File: src/rtl/mem_arbiter.sv
// Unified word memory with a single port shared by loader, CPU data and CPU fetch.
// Latency: req -> gnt 2 cycles, gnt -> rvalid 1 cycle; at most one access every 2 cycles.
// Backpressure: a requester holds req/addr/data until its gnt; losers simply wait.
//
// Configuration macro: MEM_ARB_RR_EN
//   defined   - data and fetch share round-robin arbitration (loader still absolute priority)
//   undefined - fixed priority loader > data > fetch
//
// Ports:
//   clk, rst                          clock and synchronous active-low reset
//   ld_req/ld_addr/ld_wdata/ld_gnt    write-only loader port
//   d_req/d_we/d_addr/d_wdata/d_gnt   CPU data port (load/store)
//   d_rvalid/d_rdata                  load return, one cycle after d_gnt
//   f_req/f_addr/f_gnt                CPU instruction fetch port (read-only)
//   f_rvalid/f_rdata                  fetch return, one cycle after f_gnt
//   busy                              high while an access is in its GRANT cycle
//   addr_err                          pulses with gnt when the granted address was out of range
module mem_arbiter #(
    parameter int MEMORY_SIZE = 32,
    parameter int ADDR_WIDTH  = 8,
    parameter int DATA_WIDTH  = 16
) (
    input  logic                  clk,
    input  logic                  rst,
    input  logic                  ld_req,
    input  logic [ADDR_WIDTH-1:0] ld_addr,
    input  logic [DATA_WIDTH-1:0] ld_wdata,
    output logic                  ld_gnt,
    input  logic                  d_req,
    input  logic                  d_we,
    input  logic [ADDR_WIDTH-1:0] d_addr,
    input  logic [DATA_WIDTH-1:0] d_wdata,
    output logic                  d_gnt,
    output logic                  d_rvalid,
    output logic [DATA_WIDTH-1:0] d_rdata,
    input  logic                  f_req,
    input  logic [ADDR_WIDTH-1:0] f_addr,
    output logic                  f_gnt,
    output logic                  f_rvalid,
    output logic [DATA_WIDTH-1:0] f_rdata,
    output logic                  busy,
    output logic                  addr_err
);

    localparam int IDX_W = (MEMORY_SIZE > 1) ? $clog2(MEMORY_SIZE) : 1;
    localparam logic [ADDR_WIDTH:0] MEM_SIZE_W = (ADDR_WIDTH + 1)'(MEMORY_SIZE);

    typedef enum logic {
        S_IDLE  = 1'b0,
        S_GRANT = 1'b1
    } state_t;

    typedef enum logic [1:0] {
        OWN_LD = 2'd0,
        OWN_D  = 2'd1,
        OWN_F  = 2'd2
    } owner_t;

    // FSM state and the latched access
    state_t                  state_q;
    owner_t                  owner_q;
    logic [ADDR_WIDTH-1:0]   addr_q;
    logic                    we_q;
    logic [DATA_WIDTH-1:0]   wdata_q;

    // Registered outputs
    logic                    ld_gnt_q;
    logic                    d_gnt_q;
    logic                    f_gnt_q;
    logic                    d_rvalid_q;
    logic                    f_rvalid_q;
    logic [DATA_WIDTH-1:0]   d_rdata_q;
    logic [DATA_WIDTH-1:0]   f_rdata_q;
    logic                    busy_q;
    logic                    addr_err_q;

    // Read word captured in the GRANT cycle, presented one cycle later
    logic                    d_rpend_q;
    logic                    f_rpend_q;
    logic [DATA_WIDTH-1:0]   rbuf_q;

`ifdef MEM_ARB_RR_EN
    // 1 = fetch was the last of data/fetch to be granted, so data wins the next tie
    logic                    last_f_q;
`endif

    logic [DATA_WIDTH-1:0]   mem_q [MEMORY_SIZE];

    // Arbitration (next owner) and access decode
    logic                    win_vld_d;
    owner_t                  win_d;
    logic                    in_range;
    logic [IDX_W-1:0]        idx;
    logic [DATA_WIDTH-1:0]   rd_word;

    always_comb begin
        win_vld_d = ld_req | d_req | f_req;
        win_d     = OWN_F;
        if (ld_req) begin
            win_d = OWN_LD;
        end else if (d_req && f_req) begin
`ifdef MEM_ARB_RR_EN
            win_d = last_f_q ? OWN_D : OWN_F;
`else
            win_d = OWN_D;
`endif
        end else if (d_req) begin
            win_d = OWN_D;
        end else begin
            win_d = OWN_F;
        end
    end

    assign in_range = ({1'b0, addr_q} < MEM_SIZE_W);
    assign idx      = addr_q[IDX_W-1:0];
    // Out-of-range reads return zero rather than an aliased word
    assign rd_word  = in_range ? mem_q[idx] : '0;

    // Memory array is never reset; a reset during GRANT suppresses the write.
    always_ff @(posedge clk) begin
        if (rst && (state_q == S_GRANT) && we_q && in_range) begin
            mem_q[idx] <= wdata_q;
        end
    end

    always_ff @(posedge clk) begin
        if (!rst) begin
            state_q    <= S_IDLE;
            owner_q    <= OWN_LD;
            addr_q     <= '0;
            we_q       <= 1'b0;
            wdata_q    <= '0;
            ld_gnt_q   <= 1'b0;
            d_gnt_q    <= 1'b0;
            f_gnt_q    <= 1'b0;
            d_rvalid_q <= 1'b0;
            f_rvalid_q <= 1'b0;
            d_rdata_q  <= '0;
            f_rdata_q  <= '0;
            busy_q     <= 1'b0;
            addr_err_q <= 1'b0;
            d_rpend_q  <= 1'b0;
            f_rpend_q  <= 1'b0;
            rbuf_q     <= '0;
`ifdef MEM_ARB_RR_EN
            last_f_q   <= 1'b0;
`endif
        end else begin
            // Pulse outputs default low
            ld_gnt_q   <= 1'b0;
            d_gnt_q    <= 1'b0;
            f_gnt_q    <= 1'b0;
            addr_err_q <= 1'b0;
            d_rpend_q  <= 1'b0;
            f_rpend_q  <= 1'b0;

            // Read return from the previous GRANT; rdata only moves with rvalid
            d_rvalid_q <= d_rpend_q;
            f_rvalid_q <= f_rpend_q;
            if (d_rpend_q) begin
                d_rdata_q <= rbuf_q;
            end
            if (f_rpend_q) begin
                f_rdata_q <= rbuf_q;
            end

            case (state_q)
                S_IDLE: begin
                    if (win_vld_d) begin
                        state_q <= S_GRANT;
                        busy_q  <= 1'b1;
                        owner_q <= win_d;
                        case (win_d)
                            OWN_LD: begin
                                addr_q  <= ld_addr;
                                we_q    <= 1'b1;
                                wdata_q <= ld_wdata;
                            end
                            OWN_D: begin
                                addr_q  <= d_addr;
                                we_q    <= d_we;
                                wdata_q <= d_wdata;
                            end
                            default: begin
                                addr_q  <= f_addr;
                                we_q    <= 1'b0;
                                wdata_q <= '0;
                            end
                        endcase
                    end
                end
                S_GRANT: begin
                    state_q    <= S_IDLE;
                    busy_q     <= 1'b0;
                    addr_err_q <= !in_range;
                    rbuf_q     <= rd_word;
                    case (owner_q)
                        OWN_LD: begin
                            ld_gnt_q <= 1'b1;
                        end
                        OWN_D: begin
                            d_gnt_q   <= 1'b1;
                            d_rpend_q <= !we_q;
`ifdef MEM_ARB_RR_EN
                            last_f_q  <= 1'b0;
`endif
                        end
                        OWN_F: begin
                            f_gnt_q   <= 1'b1;
                            f_rpend_q <= 1'b1;
`ifdef MEM_ARB_RR_EN
                            last_f_q  <= 1'b1;
`endif
                        end
                        default: begin
                        end
                    endcase
                end
                default: begin
                    state_q <= S_IDLE;
                    busy_q  <= 1'b0;
                end
            endcase
        end
    end

    assign ld_gnt   = ld_gnt_q;
    assign d_gnt    = d_gnt_q;
    assign f_gnt    = f_gnt_q;
    assign d_rvalid = d_rvalid_q;
    assign f_rvalid = f_rvalid_q;
    assign d_rdata  = d_rdata_q;
    assign f_rdata  = f_rdata_q;
    assign busy     = busy_q;
    assign addr_err = addr_err_q;

endmodule

File: config.mk
export PLATFORM = ihp-sg13g2
export DESIGN_NAME = mem_arbiter
export DESIGN_NICKNAME = d
export VERILOG_FILES = /design/src/rtl/mem_arbiter.sv
export SDC_FILE = /design/constraint.sdc
export NUM_CORES = 1
export LEC_CHECK = 0
export ABC_AREA = 1
export BUFFER_PORTS_ARGS = -buffer_cell sg13g2_buf_2
export CORE_UTILIZATION = 35
export DETAILED_ROUTE_END_ITERATION = 7
export GPL_ROUTABILITY_DRIVEN = 1
export PLACE_DENSITY = 0.58
export SLEW_MARGIN = 5
export SYNTH_ARGS = -nofsm -noshare
export SYNTH_HDL_FRONTEND = slang
export SYNTH_SLANG_ARGS = --single-unit
File: constraint.sdc
create_clock -name clk -period 3.9 [get_ports clk]
set_clock_uncertainty 0.15 [all_clocks]
set_input_delay 0.78 -clock clk [delete_from_list [all_inputs] [get_ports clk]]
set_output_delay 0.78 -clock clk [all_outputs]
set_load 0.02 [all_outputs]
Word-level counts from Yosys, hierarchy flattened
Memory sizes are Yosys's and may differ from the RTL's. A register that Yosys moved wholly into a read port is not among the register bits.
Cells that the tools add are included.
{ "word_totals": {"regBits": 84, "ramBits": 512, "inputBits": 62, "output_inout_bits": 39, "n_memories": 1} }
{ "classes": {"order_cmp": 1, "eq_ne": 4, "n_mux": 18, "bitwise_logic": 3, "reduce_logical": 11} }
{ "mem_list": {"columns": ["memory", "depth", "word_bits", "rd", "rd_clocked_by_memory_dff", "wr", "line_no", "source"], "rows": [
  ["mem_q", 32, 16, 1, 1, 1, "87", "logic [DATA_WIDTH-1:0] mem_q [MEMORY_SIZE];"]
]} }
{ "op_table": {"columns": ["op", "count"], "rows": [
  ["case mux 16 bit (2 select lines)", 1],
  ["two-way mux 16 bit", 1],
  ["case mux 8 bit (2 select lines)", 1],
  ["two-way mux 5 bit", 2],
  ["less-than comparator 8 x 6 -> 1 bit, second input constant", 1],
  ["two-way mux 1 bit", 7],
  ["two-way mux 2 bit", 3],
  ["case mux 1 bit (2 select lines)", 3],
  ["equality test 2 x 1 -> 1 bit, second input constant", 2],
  ["logical AND 1 bit", 4],
  ["zero test 2 bit", 2],
  ["AND reduction 2 bit", 2],
  ["AND reduction 3 bit", 1],
  ["equality test 2 bit, second input constant", 1],
  ["zero test 1 bit", 2],
  ["!= test 2 bit, second input constant", 1],
  ["bitwise OR 1 bit", 2],
  ["inverter 1 bit", 1]
]} }

Depth between registers and ports, before layout
Gate-level depths: netlist of run 1.
{ "logic_depth": {"ltp_word": 7, "depth_mapped": 13, "ltp_nobuf": 10} }

Worst setup path after synthesis of run 1
OpenSTA, ideal clock, no wires.
{ "synth_path": {"path_type": "input port to flip-flop", "startpoint": "input rst", "endpoint": "memory mem_q[12][4]", "arrival_time_ns": 1.675, "required_time_ns": 3.624, "slack_ns": 1.948, "path_stages": 12, "n_path_buf": 6, "cell_sequence": "buf_8 -> nand2_2 -> nor2b_2 -> buf_8 -> and3_2 -> buf_8 -> buf_16 -> nand3_1 -> buf_4 -> buf_8 -> nand2_2 -> o21ai_1"} }
{ "synth_via": {"elab_chain_len": 5} }
{ "synth_lines": {"columns": ["element", "line_no", "source"], "rows": [
  ["from (decl)", "24", "input logic rst,"],
  ["logical AND 1 bit (3 in a row)", "121", "if (rst && (state_q == S_GRANT) && we_q && in_range) begin"],
  ["two-way mux 1 bit", "121", null],
  ["two-way mux 1 bit (implied by the code)", "122", "mem_q[idx] <= wdata_q;"],
  ["to (decl)", "87", null]
]} }
Every way passes these cells.

Worst setup path in the final report of run 1
{ "layout_path": {"startpoint": "input rst", "endpoint": "memory mem_q[12][5]"} }
The elaborated chain is that of the path after synthesis.

==> metrics.json, run 1 <==
{
  "vias_per_cell": 5.593,
  "cts_inserted_buffers": 93,
  "min_period_ps": 2447,
  "diodes": 0,
  "drv_cap": 0,
  "synth_cell_types": 27,
  "io-pin-count": 101,
  "synth.largest_area_cell": "sg13g2_dfrbpq_1",
  "timing.hold.worst_path_depth": 2,
  "r2r.worst_path.cells": 12,
  "grt_setup_unrepaired": "no",
  "synth_comb_area_leader": "simple AND/OR/NAND/NOR gates",
  "tns_ps": 0,
  "cp.arrival_ps": 2500,
  "worst_setup_hold_path_clk_slew_ps": 20,
  "tap-cell-count": 0,
  "finalWeightedCongestion": 0.4477,
  "cts_setup_buffers": 0,
  "biggest_area_contributors_in_the_synthesized_netlist": "sg13g2_dfrbpq_1 54%, sg13g2_o21ai_1 9.3%, sg13g2_nand2_1 9.0%, sg13g2_nand3_1 6.1%, sg13g2_nand2b_1 3.1%",
  "path_class": "input pin to flop",
  "fp-row-count": 104,
  "synth-warning-count": 1,
  "first_global_vias": 24070,
  "total_routed_wire_length_on_the_metal2_layer_um": 58880,
  "drt-wirelength-per-cell_um": 26.63,
  "leading_cell_types_in_the_layout_fill_and_taps_excluded": "683 x sg13g2_nand2_1, 601 x sg13g2_dfrbpq_1, 601 x sg13g2_tiehi",
  "postRouteWirelength_um": 112500,
  "cts_tree": "done",
  "power_frac_seq": 0.561,
  "intPower_mw": 12.48,
  "ant_nets": 0,
  "post_synth_mux_area_share": 0,
  "power_frac_comb": 0.075,
  "pin_count_of_the_biggest_net_entering_global_routing": 17,
  "power.switching_mw": 2.746,
  "critPathLaunch": "rst",
  "peakVddDrop_mv": 14.70,
  "status": "finished, violations left",
  "fp.dieW_um": 431.0,
  "worst_hold_path_type": "flop to flop",
  "metal3_length_um": 51110,
  "final-hold-violation-count": 0,
  "grt_pass1_wl_um": 169100,
  "multi_input_comb_area_mm2": 0.02003,
  "final-seq-area_mm2": 0.02944,
  "pins_over_their_fanout_limit": 1,
  "drtPass1Iterations": 5,
  "power_density_mw_per_mm2": 242.6,
  "grt_antenna_before_repair": 0,
  "drt_first_iter_violations": 969,
  "post_cts_hold_buffer_count": 0,
  "final-setup-viol-count": 0,
  "worst_slew_margin_rel": 0.7314,
  "synth_xor_area_frac": 0,
  "cp-start-kind": "input pin",
  "area_delta_synth_final_pct": 14.35,
  "dp.final_hpwl_um": 85820,
  "h-tree-depth": 4,
  "fraction_of_synthesized_cell_area_taken_by_the_top_area_cell_type": 0.5363,
  "most_common_cell_after_layout_fill_and_taps_aside": "sg13g2_nand2_1",
  "synth_compound_gate_area_share": 0.1161,
  "post_synth_inst_count": 3360,
  "core_area_mm2": 0.1555,
  "worstMarginPinSlew_ps": 673.6,
  "syn_avg_cell_area_um2": 16.34,
  "ctsRootBufferMaster": "sg13g2_buf_16",
  "clock_latency_reported_for_the_late_side_of_the_worst_skew_pair_ps": 340,
  "global_route.overflow_total": 0,
  "fraction_of_the_mapped_netlist_area_in_simple_logic_gates": 0.2487,
  "min_period_over_period": 0.6274,
  "synthesized_cell_area_mm2": 0.05490,
  "min_from": "mem_q[19][13]$_DFFE_PP_",
  "start_util": 0.3531,
  "layout_net_count": 4283,
  "route.metal4.wl_um": 2519,
  "fillCellCount": 9717,
  "dr_total_vias": 23630,
  "die-area_mm2": 0.1858,
  "required_ps": 3960,
  "violated_checks": "fanout limit",
  "total_power_mw": 15.23,
  "clock_tree.buffer_depth": 3,
  "timing.critical_path.to_type": "flop",
  "register_bit_total_from_synthesis": 601,
  "portBuffers": 100,
  "max_freq_mhz": 408.7,
  "cts_repair_resize_count": 0,
  "detail_route.drc_violations": 0,
  "cp_max_fo": 8,
  "grtUsageTotal": 0.07774,
  "cts.sink_count": 601,
  "dieHeight_um": 431.0,
  "slew_violations": 0,
  "sw_frac_of_total": 0.1803,
  "routed.top_layer": "Metal5",
  "share_of_post_route_cells_with_drive_strength_above_1": 0.08331,
  "clkPwrFrac": 0.364,
  "sequential_share_of_the_synthesized_area": 0.5363,
  "power.static_leakage_nw": 6063
}
[per-stage QoR]
step / instance area (µm²) / util / hold WS (ps) / cells / setup slack, ps
6_report: 62780 / 0.4037 / 133.6 / 4225 / 1453
3_5_place_dp: 58330 / 0.3751 / 127.9 / 4126 / 1061
2_1_floorplan: 59250 / - / 111.2 / 3960 / 1948
3_3_place_gp: 58330 / 0.3751 / 124.3 / 4126 / 1153
4_1_cts: 62780 / 0.4037 / 135.4 / 4225 / 1408
5_1_grt: 62780 / 0.4037 / 146.9 / 4225 / 1193
[cell type report]
cell class                      instances  share of cell area
Sequential cell                       601              0.4690
Multi-Input combinational cell       2299              0.3190
Clock buffer                           98             0.07081
Tie cell                              601             0.06948
Timing Repair Buffer                  495             0.06023
Inverter                              130             0.01139
Clock inverter                          1          0.00008671
[cell families after synthesis]
group | after synthesis
buffers and inverters | 459
other | 1
AO/OA/AOI/OAI | 692
flip-flops | 601
AND/OR/NAND/NOR | 1607
[power by group through the flow]
stage                     clock network [mW]  registers (mW)  logic, mW
after CTS                               5.60            8.54       1.14
after global placement                     0            8.61       1.14
final                                   5.55            8.54       1.14
after global routing                    5.81            8.55       1.29
after floorplan                            0            8.59      0.773
after detailed placement                   0            8.61       1.14
[metal layers]
layer,track usage,vias to the layer above
Metal1,-,12620
Metal2,0.1821,10660
Metal3,0.1325,352
Metal4,0.0003363,6
Metal5,0,-
[registers in the layout (all words and copies together) (netlist names), named ones only]
signal and count:
addr_q 8, f_rpend_q 1, d_rpend_q 1, d_rdata 16, d_gnt 1, we_q 1
ld_gnt 1, wdata_q 16, addr_err 1, owner_q 2, busy 1, f_rvalid 1
mem_q 512, state_q 1, f_rdata 16, rbuf_q 16, d_rvalid 1
[path summary, 6_finish.rpt]
check,to,slack [ps]
setup / recovery,mem_q[12][5]$_DFFE_PP_,1450
hold / removal,mem_q[19][13]$_DFFE_PP_,130
setup reg to reg,rbuf_q[15]$_SDFFE_PN0P_,1460
hold reg to reg,mem_q[19][13]$_DFFE_PP_,130
[Yosys cell counts (all sizes together)]
| cell type | n |
|---|---|
| nor3 | 13 |
| nor2 | 126 |
| tiehi | 1 |
| a221oi | 8 |
| dfrbpq | 601 |
| and3 | 1 |
| buf | 329 |
| nor2b | 15 |
| nand3b | 73 |
| nand2b | 188 |
| a21o | 1 |
| inv | 130 |
| nand3 | 368 |
| a21oi | 94 |
| o21ai | 565 |
| a22oi | 24 |
| nand2 | 823 |
[critical path, cell delays in order]
cell,delay (ps)
sg13g2_buf_2,100
sg13g2_nand2_2,110
sg13g2_nor2b_2,160
sg13g2_and3_2,180
sg13g2_buf_1,190
sg13g2_nand3_1,590
sg13g2_buf_1,280
sg13g2_o21ai_1,110
Power figures use the tool's default switching activity.
==> run 2: changes to the inputs <==
--- a/config.mk
+++ b/config.mk
@@ -10,7 +10,7 @@
 export CORE_UTILIZATION = 35
 export DETAILED_ROUTE_END_ITERATION = 7
 export GPL_ROUTABILITY_DRIVEN = 1
-export PLACE_DENSITY = 0.58
+export PLACE_DENSITY = 0.6
 export SLEW_MARGIN = 5
 export SYNTH_ARGS = -nofsm -noshare
 export SYNTH_HDL_FRONTEND = slang
==> constraint.sdc (replaced) <==
create_clock -name clk -period 2.2 [get_ports clk]
set_clock_uncertainty 0.15 [all_clocks]
set_input_delay 0.44 -clock clk [delete_from_list [all_inputs] [get_ports clk]]
set_output_delay 0.44 -clock clk [all_outputs]
set_load 0.02 [all_outputs]
==> run 2 against run 1 <==
Compared with the run above: the flow still finishes with violations (fanout limit); global-route usage rose by 0.28 points; sequential share of layout area decreased by 0.69 points; non-clock buffer count rose by 93; largest power group unchanged; highest routed layer unchanged.
==> metrics.json, run 2 (synthesis gave the netlist of run 1 again) <==
{
  "core_area": {"value": 0.1555, "unit": "mm²", "change": "unchanged"},
  "postRouteWirelength": {"value": 116200, "unit": "µm", "change": "was 112500 µm"},
  "drt_first_iter_violations": {"value": 1174, "change": "was 969"},
  "vias_per_cell": {"value": 5.563, "change": "was 5.593"},
  "path_class": {"value": "flop to flop", "change": "was input pin to flop"},
  "fillCellCount": {"value": 9677, "change": "was 9717"},
  "final-setup-viol-count": {"value": 0, "change": "unchanged"},
  "first_global_vias": {"value": 24860, "change": "was 24070"},
  "number_of_flip_flops_under_the_largest_register_name": {"value": 512, "change": "unchanged"},
  "cts_setup_buffers": {"value": 0, "change": "unchanged"},
  "most_common_cell_after_layout_fill_and_taps_aside": {"value": "sg13g2_nand2_1", "change": "unchanged"},
  "post-route-cell-area": {"value": 0.06372, "unit": "mm²", "change": "was 0.06278 mm²"},
  "final-hold-violation-count": {"value": 0, "change": "unchanged"},
  "pins_over_their_fanout_limit": {"value": 1, "change": "unchanged"},
  "ctsRootBufferMaster": {"value": "sg13g2_buf_16", "change": "unchanged"},
  "dp.final_hpwl": {"value": 88480, "unit": "µm", "change": "was 85820 µm"},
  "min_period_ps": 1976,
  "peakVddDrop": {"value": 35.02, "unit": "mV", "change": "was 14.70 mV"},
  "total_power": {"value": 27.08, "unit": "mW", "change": "was 15.23 mW"},
  "dieHeight": {"value": 431.0, "unit": "µm", "change": "unchanged"},
  "cp_num_buf_inv": {"value": 4, "change": "was 3"},
  "final-seq-area": {"value": 0.02944, "unit": "mm²", "change": "unchanged"},
  "detail_route.drc_violations": {"value": 0, "change": "unchanged"},
  "tns": {"value": 0, "unit": "ps", "change": "unchanged"},
  "cp.arrival": {"value": 2050, "unit": "ps", "change": "was 2500 ps"},
  "timing.critical_path.to_type": {"value": "flop", "change": "unchanged"},
  "start_util": {"value": 0.3531, "change": "unchanged"},
  "pin_count_of_the_biggest_net_entering_global_routing": {"value": 17, "change": "unchanged"},
  "cp_max_fo": {"value": 8, "change": "unchanged"},
  "h-tree-depth": {"value": 4, "change": "unchanged"},
  "max_flop_register": {"value": "mem_q", "change": "unchanged"},
  "clock_latency_reported_for_the_late_side_of_the_worst_skew_pair": {"value": 350, "unit": "ps", "change": "was 340 ps"},
  "finalWeightedCongestion": {"value": 0.4394, "change": "was 0.4477"},
  "power.static_leakage": {"value": 6011, "unit": "nW", "change": "was 6063 nW"},
  "total_placed_instance_area": {"value": 0.05927, "unit": "mm²", "change": "was 0.05833 mm²"},
  "grt_antenna_before_repair": {"value": 0, "change": "unchanged"},
  "cts_repair_resize_count": {"value": 0, "change": "unchanged"},
  "leading_cell_types_in_the_layout_fill_and_taps_excluded": {"value": "683 x sg13g2_nand2_1, 601 x sg13g2_dfrbpq_1, 601 x sg13g2_tiehi", "change": "unchanged"},
  "portBuffers": {"value": 100, "change": "unchanged"},
  "worstMarginPinSlew": {"value": 508.3, "unit": "ps", "change": "was 673.6 ps"},
  "max_freq_mhz": 506.0,
  "multi_input_comb_area": {"value": 0.02003, "unit": "mm²", "change": "unchanged"},
  "ant_nets": {"value": 0, "change": "unchanged"},
  "slew_violations": {"value": 0, "change": "unchanged"},
  "drtPass1Iterations": {"value": 5, "change": "unchanged"},
  "max_stage_delay": {"value": 300, "unit": "ps", "change": "was 590 ps"},
  "grtUsageTotal": {"value": 0.08051, "change": "was 0.07774"},
  "required": {"value": 2280, "unit": "ps", "change": "was 3960 ps"},
  "crit_slowest_cell": {"value": "sg13g2_dfrbpq_1", "change": "was sg13g2_nand3_1"},
  "worst_setup_hold_path_clk_slew": {"value": 30, "unit": "ps", "change": "was 20 ps"},
  "min_period_over_period": 0.8984,
  "diodes": {"value": 0, "change": "unchanged"},
  "worst_slew_margin_rel": {"value": 0.7973, "change": "was 0.7314"},
  "cts.sink_count": {"value": 601, "change": "unchanged"},
  "critPathMostFrequentCell": {"value": "sg13g2_buf_1", "change": "unchanged"},
  "die-area": {"value": 0.1858, "unit": "mm²", "change": "unchanged"},
  "global_route.overflow_total": {"value": 0, "change": "unchanged"},
  "area_delta_synth_final": {"value": 16.07, "unit": "%", "change": "was 14.35%"},
  "cts_inserted_buffers": {"value": 93, "change": "unchanged"},
  "drt-wirelength-per-cell": {"value": 26.91, "unit": "µm", "change": "was 26.63 µm"},
  "violated_checks": {"value": "fanout limit", "change": "unchanged"},
  "clock_tree.buffer_depth": {"value": 3, "change": "unchanged"},
  "io-pin-count": {"value": 101, "change": "unchanged"},
  "share_of_post_route_cells_with_drive_strength_above_1": {"value": 0.09634, "change": "was 0.08331"},
  "fp-row-count": {"value": 104, "change": "unchanged"},
  "grt_pass1_wl": {"value": 174800, "unit": "µm", "change": "was 169100 µm"},
  "post_cts_hold_buffer_count": {"value": 0, "change": "unchanged"},
  "drv_cap": {"value": 0, "change": "unchanged"},
  "power_density": {"value": 424.9, "unit": "mW/mm²", "change": "was 242.6 mW/mm²"},
  "fp.dieW": {"value": 431.0, "unit": "µm", "change": "unchanged"},
  "cts_tree": {"value": "done", "change": "unchanged"},
  "cell_by_cell_trace_of_the_critical_path": {"value": "buf_1, buf_1, buf_1, buf_1, a21oi_1, o21ai_1, nand3_1, nand3_1, nand2_1, nand2_1, nand3_1, nand2_1", "change": "was buf_2, nand2_2, nor2b_2, and3_2, buf_1, nand3_1, buf_1, o21ai_1"},
  "tap-cell-count": {"value": 0, "change": "unchanged"},
  "status": {"value": "finished, violations left", "change": "unchanged"},
  "fin_worst_hold_slack": {"value": 134.6, "unit": "ps", "change": "was 133.6 ps"},
  "layout_net_count": {"value": 4376, "change": "was 4283"},
  "worst_hold_path_type": {"value": "flop to flop", "change": "unchanged"},
  "dr_total_vias": {"value": 24020, "change": "was 23630"},
  "timing.critical_path.max_delay_family": {"value": "buffers and inverters", "change": "was simple AND/OR/NAND/NOR gates"},
  "grt_setup_unrepaired": {"value": "no", "change": "unchanged"},
  "cp-start-kind": {"value": "flop", "change": "was input pin"}
}
==> run 2: report_power, final <==
| group | switching [mW] | internal, mW | total, mW |
|---|---|---|---|
| logic | 1.45 | 0.661 | 2.11 |
| registers | 0.0894 | 15.1 | 15.1 |
| clock network | 3.35 | 6.47 | 9.83 |
| total | 4.89 | 22.2 | 27.1 |
==> run 2: worst reg2reg max path: stages (launching register included) <==
cell and delay [ps]:
sg13g2_dfrbpq_1 300, sg13g2_buf_1 240, sg13g2_buf_1 190, sg13g2_buf_1 200
sg13g2_buf_1 190, sg13g2_a21oi_1 100, sg13g2_o21ai_1 60, sg13g2_nand3_1 90
sg13g2_nand3_1 60, sg13g2_nand2_1 60, sg13g2_nand2_1 90, sg13g2_nand3_1 100
sg13g2_nand2_1 40
==> run 2: layout make-up <==
type,count,area share
Timing Repair Buffer,588,0.07415
Clock buffer,98,0.06976
Multi-Input combinational cell,2299,0.3143
Sequential cell,601,0.4621
Inverter,130,0.01122
Tie cell,601,0.06845
Clock inverter,1,0.00008542
==> run 2: worst paths after layout <==
check             slack, ps                      to                    from  cells past startpoint
setup / recovery        220  rbuf_q[4]$_SDFFE_PN0P_                    flop                     12
hold / removal          130  mem_q[23][5]$_DFFE_PP_  mem_q[23][5]$_DFFE_PP_                      2
setup reg to reg        220  rbuf_q[4]$_SDFFE_PN0P_                    flop                     12
hold reg to reg         130  mem_q[23][5]$_DFFE_PP_  mem_q[23][5]$_DFFE_PP_                      2
==> run 2: routing by layer <==
metal | track usage | share of wire | up-vias | routed length (µm)
Metal1 | - | - | 12820 | -
Metal2 | 0.1875 | 0.52 | 10880 | 60730
Metal3 | 0.1374 | 0.46 | 316 | 53030
Metal4 | 0.0004260 | 0.019 | 13 | 2171
Metal5 | 0.0006246 | 0.0023 | - | 263
==> run 2: metrics by stage <==
| stage | util | worst slack [ps] | instances |
|---|---|---|---|
| 5_1_grt | 0.4098 | 34.45 | 4318 |
| 3_3_place_gp | 0.3812 | 197.3 | 4219 |
| 4_1_cts | 0.4098 | 191.7 | 4318 |
| 2_1_floorplan | - | 588.2 | 3960 |
| 3_5_place_dp | 0.3812 | 172.5 | 4219 |
| 6_report | 0.4098 | 223.6 | 4318 |
==> run 3: changes to the inputs <==
--- a/config.mk
+++ b/config.mk
@@ -10,7 +10,7 @@
 export CORE_UTILIZATION = 35
 export DETAILED_ROUTE_END_ITERATION = 7
 export GPL_ROUTABILITY_DRIVEN = 1
-export PLACE_DENSITY = 0.6
+export PLACE_DENSITY = 0.5
 export SLEW_MARGIN = 5
 export SYNTH_ARGS = -nofsm -noshare
 export SYNTH_HDL_FRONTEND = slang
==> run 3 against run 2 <==
Compared with the run above: the run still ends with fanout limit unresolved; largest power group unchanged; first-iteration DRC count is 6.8% lower; worst setup slack gained 20 ps; sequential power is essentially flat; clock-buffer cell count unchanged; register-to-register slack better by 20 ps; wire length grew 4.7%; global-route usage is 0.36 points higher; sequential share of layout area is 0.19 points lower; critical path depth is 1 lower; via count shrank 0.25%; clock power is 0.4% higher.
==> metrics.json, run 3 (synthesis gave the netlist of run 1 again) <==
{
  "status": {"value": "finished, violations left", "change": "unchanged"},
  "violated_checks": {"value": "fanout limit", "change": "unchanged"},
  "max_flop_register": {"value": "mem_q", "change": "unchanged"},
  "worstMarginPinSlew": {"value": 478.2, "unit": "ps", "change": "was 508.3 ps"},
  "most_common_cell_after_layout_fill_and_taps_aside": {"value": "sg13g2_nand2_1", "change": "unchanged"},
  "share_of_post_route_cells_with_drive_strength_above_1": {"value": 0.1001, "change": "was 0.09634"},
  "finalWeightedCongestion": {"value": 0.4355, "change": "was 0.4394"},
  "post-route-cell-area": {"value": 0.06399, "unit": "mm²", "change": "was 0.06372 mm²"},
  "clock_latency_reported_for_the_late_side_of_the_worst_skew_pair": {"value": 350, "unit": "ps", "change": "about the same"},
  "portBuffers": {"value": 100, "change": "unchanged"},
  "pins_over_their_fanout_limit": {"value": 1, "change": "unchanged"},
  "cts.sink_count": {"value": 601, "change": "unchanged"},
  "area_delta_synth_final": {"value": 16.57, "unit": "%", "change": "was 16.07%"},
  "first_global_vias": {"value": 24410, "change": "was 24860"},
  "diodes": {"value": 0, "change": "unchanged"},
  "worst_setup_hold_path_clk_slew": {"value": 30, "unit": "ps", "change": "about the same"},
  "fillCellCount": {"value": 9777, "change": "was 9677"},
  "dp.final_hpwl": {"value": 92840, "unit": "µm", "change": "was 88480 µm"},
  "fp-row-count": {"value": 104, "change": "unchanged"},
  "rr_endpoint": {"value": "rbuf_q[1]$_SDFFE_PN0P_", "change": "was rbuf_q[4]$_SDFFE_PN0P_"},
  "leading_cell_types_in_the_layout_fill_and_taps_excluded": {"value": "683 x sg13g2_nand2_1, 601 x sg13g2_tiehi, 600 x sg13g2_dfrbpq_1", "change": "was 683 x sg13g2_nand2_1, 601 x sg13g2_dfrbpq_1, 601 x sg13g2_tiehi"},
  "final-hold-violation-count": {"value": 0, "change": "unchanged"},
  "r2r.worst_path.cells": {"value": 11, "change": "was 12"},
  "layout_net_count": {"value": 4402, "change": "was 4376"},
  "total_placed_instance_area": {"value": 0.05954, "unit": "mm²", "change": "was 0.05927 mm²"},
  "pre_cts_slack": {"value": -8.948, "unit": "ps", "change": "was 172.5 ps"},
  "fp.dieW": {"value": 431.0, "unit": "µm", "change": "unchanged"},
  "clock_tree.buffer_depth": {"value": 3, "change": "unchanged"},
  "start_util": {"value": 0.3531, "change": "unchanged"},
  "cts_tree": {"value": "done", "change": "unchanged"},
  "intPower": {"value": 22.21, "unit": "mW", "change": "was 22.18 mW"},
  "max_freq": {"value": 511.1, "unit": "MHz", "change": "was 506.0 MHz"},
  "postRouteWirelength": {"value": 121600, "unit": "µm", "change": "was 116200 µm"},
  "power.switching": {"value": 4.960, "unit": "mW", "change": "was 4.889 mW"},
  "peakVddDrop": {"value": 16.42, "unit": "mV", "change": "was 35.02 mV"},
  "worst_slew_margin_rel": {"value": 0.8093, "change": "was 0.7973"},
  "slew_violations": {"value": 0, "change": "unchanged"},
  "gr-usage-metal4": {"value": 0.0006278, "change": "was 0.0004260"},
  "required": {"value": 2270, "unit": "ps", "change": "was 2280 ps"},
  "detail_route.drc_violations": {"value": 0, "change": "unchanged"},
  "cts_inserted_buffers": {"value": 93, "change": "unchanged"},
  "power_frac_comb": {"value": 0.080, "change": "was 0.078"},
  "grt_antenna_before_repair": {"value": 1, "change": "was 0"},
  "cp-start-kind": {"value": "flop", "change": "unchanged"},
  "drt-wirelength-per-cell": {"value": 28.00, "unit": "µm", "change": "was 26.91 µm"},
  "total_power": {"value": 27.17, "unit": "mW", "change": "was 27.08 mW"},
  "drt_first_iter_violations": {"value": 1094, "change": "was 1174"},
  "ctsRootBufferMaster": {"value": "sg13g2_buf_16", "change": "unchanged"},
  "post_cts_hold_buffer_count": {"value": 0, "change": "unchanged"},
  "drtPass1Iterations": {"value": 4, "change": "was 5"},
  "clkPwrFrac": {"value": 0.363, "change": "about the same"},
  "min_from": {"value": "mem_q[6][5]$_DFFE_PP_", "change": "was mem_q[23][5]$_DFFE_PP_"},
  "tap-cell-count": {"value": 0, "change": "unchanged"},
  "grt_use_metal2": {"value": 0.1990, "change": "was 0.1875"},
  "metal3_layer_usage_reported_by_global_route": {"value": 0.1414, "change": "was 0.1374"},
  "io-pin-count": {"value": 101, "change": "unchanged"},
  "setup_slack": {"value": 243.3, "unit": "ps", "change": "was 223.6 ps"},
  "cp.arrival": {"value": 2020, "unit": "ps", "change": "was 2050 ps"},
  "dieHeight": {"value": 431.0, "unit": "µm", "change": "unchanged"},
  "min_period": {"value": 1957, "unit": "ps", "change": "was 1976 ps"},
  "grt.busiest_layer": {"value": "Metal2", "change": "unchanged"},
  "final-setup-viol-count": {"value": 0, "change": "unchanged"},
  "grt_pass1_wl": {"value": 179000, "unit": "µm", "change": "was 174800 µm"},
  "grt_setup_unrepaired": {"value": "no", "change": "unchanged"},
  "ant_nets": {"value": 0, "change": "unchanged"},
  "core_area": {"value": 0.1555, "unit": "mm²", "change": "unchanged"},
  "dr_total_vias": {"value": 23960, "change": "was 24020"},
  "die-area": {"value": 0.1858, "unit": "mm²", "change": "unchanged"},
  "tns": {"value": 0, "unit": "ps", "change": "unchanged"},
  "power_density": {"value": 424.6, "unit": "mW/mm²", "change": "was 424.9 mW/mm²"},
  "min_period_over_period": {"value": 0.8894, "change": "was 0.8984"},
  "vias_per_cell": {"value": 5.516, "change": "was 5.563"},
  "whs_endpoint": {"value": "mem_q[6][5]$_DFFE_PP_", "change": "was mem_q[23][5]$_DFFE_PP_"},
  "global_route.overflow_total": {"value": 0, "change": "unchanged"},
  "timing.critical_path.to_type": {"value": "flop", "change": "unchanged"},
  "path_class": {"value": "flop to flop", "change": "unchanged"},
  "sw_frac_of_total": {"value": 0.1825, "change": "was 0.1806"},
  "timing.hold.worst_path_depth": {"value": 2, "change": "unchanged"},
  "pin_count_of_the_biggest_net_entering_global_routing": {"value": 17, "change": "unchanged"},
  "worst_hold_path_type": {"value": "flop to flop", "change": "unchanged"},
  "worst_setup_slack_for_register_to_register_paths": {"value": 240, "unit": "ps", "change": "was 220 ps"},
  "power.static_leakage": {"value": 5980, "unit": "nW", "change": "was 6011 nW"},
  "fin_worst_hold_slack": {"value": 132.6, "unit": "ps", "change": "was 134.6 ps"},
  "cp_max_fo": {"value": 8, "change": "unchanged"},
  "grtUsageTotal": {"value": 0.08408, "change": "was 0.08051"},
  "cts_setup_buffers": {"value": 0, "change": "unchanged"},
  "h-tree-depth": {"value": 4, "change": "unchanged"},
  "number_of_flip_flops_under_the_largest_register_name": {"value": 512, "change": "unchanged"},
  "power_frac_seq": {"value": 0.557, "change": "was 0.559"},
  "drv_cap": {"value": 0, "change": "unchanged"}
}
==> run 3: per-layer routing <==
| metal | up-vias | routed length (µm) |
|---|---|---|
| Metal1 | 12900 | - |
| Metal2 | 10810 | 64720 |
| Metal3 | 258 | 54820 |
| Metal4 | 2 | 2069 |
| Metal5 | - | 6 |
==> run 3: area by class of cell <==
class | instances | area [µm²] | share of cell area
Multi-Input combinational cell | 2299 | 20030 | 0.3129
Clock inverter | 1 | 5.443 | 0.00008506
Tie cell | 601 | 4362 | 0.06816
Timing Repair Buffer | 614 | 4993 | 0.07803
Inverter | 130 | 714.9 | 0.01117
Sequential cell | 601 | 29440 | 0.4601
Clock buffer | 98 | 4445 | 0.06947
==> run 3: how the worst max path moves through the flow <==
stage,end
2_1_floorplan,mem_q[12][4]$_DFFE_PP_
3_3_place_gp,mem_q[16][5]$_DFFE_PP_
3_5_place_dp,mem_q[21][6]$_DFFE_PP_
4_1_cts,rbuf_q[1]$_SDFFE_PN0P_
5_1_grt,rbuf_q[9]$_SDFFE_PN0P_
6_report,rbuf_q[1]$_SDFFE_PN0P_
==> run 3: power groups by stage <==
stage                     Sequential [mW]  Combinational, mW  Clock [mW]
after floorplan                      15.2               1.37           0
after global placement               15.3               2.17           0
after detailed placement             15.3               2.17           0
after CTS                            15.1               2.18        9.98
after global routing                 15.1               2.43        10.4
final                                15.1               2.17        9.87
==> run 3: what timing repair did <==
item,4_1_cts,5_1_grt
hold endpoints to repair,0,0
endpoints found under the setup margin,0,9
gates resized for setup,0,1
==> run 3: critical path, stage by stage (launching register included) <==
cell	delay [ps]
sg13g2_dfrbpq_2	270
sg13g2_buf_2	170
sg13g2_buf_2	150
sg13g2_buf_1	190
sg13g2_buf_1	180
sg13g2_nor2_1	60
sg13g2_nand3b_1	100
sg13g2_nand3_1	60
sg13g2_nand3_1	180
sg13g2_nand3_1	140
sg13g2_nand3_1	120
sg13g2_nand2_1	50
==> run 3: through the flow <==
| stage | util | cells |
|---|---|---|
| 6_report | 0.4115 | 4344 |
| 5_1_grt | 0.4115 | 4344 |
| 2_1_floorplan | - | 3960 |
| 3_3_place_gp | 0.3829 | 4244 |
| 3_5_place_dp | 0.3829 | 4245 |
| 4_1_cts | 0.4115 | 4344 |
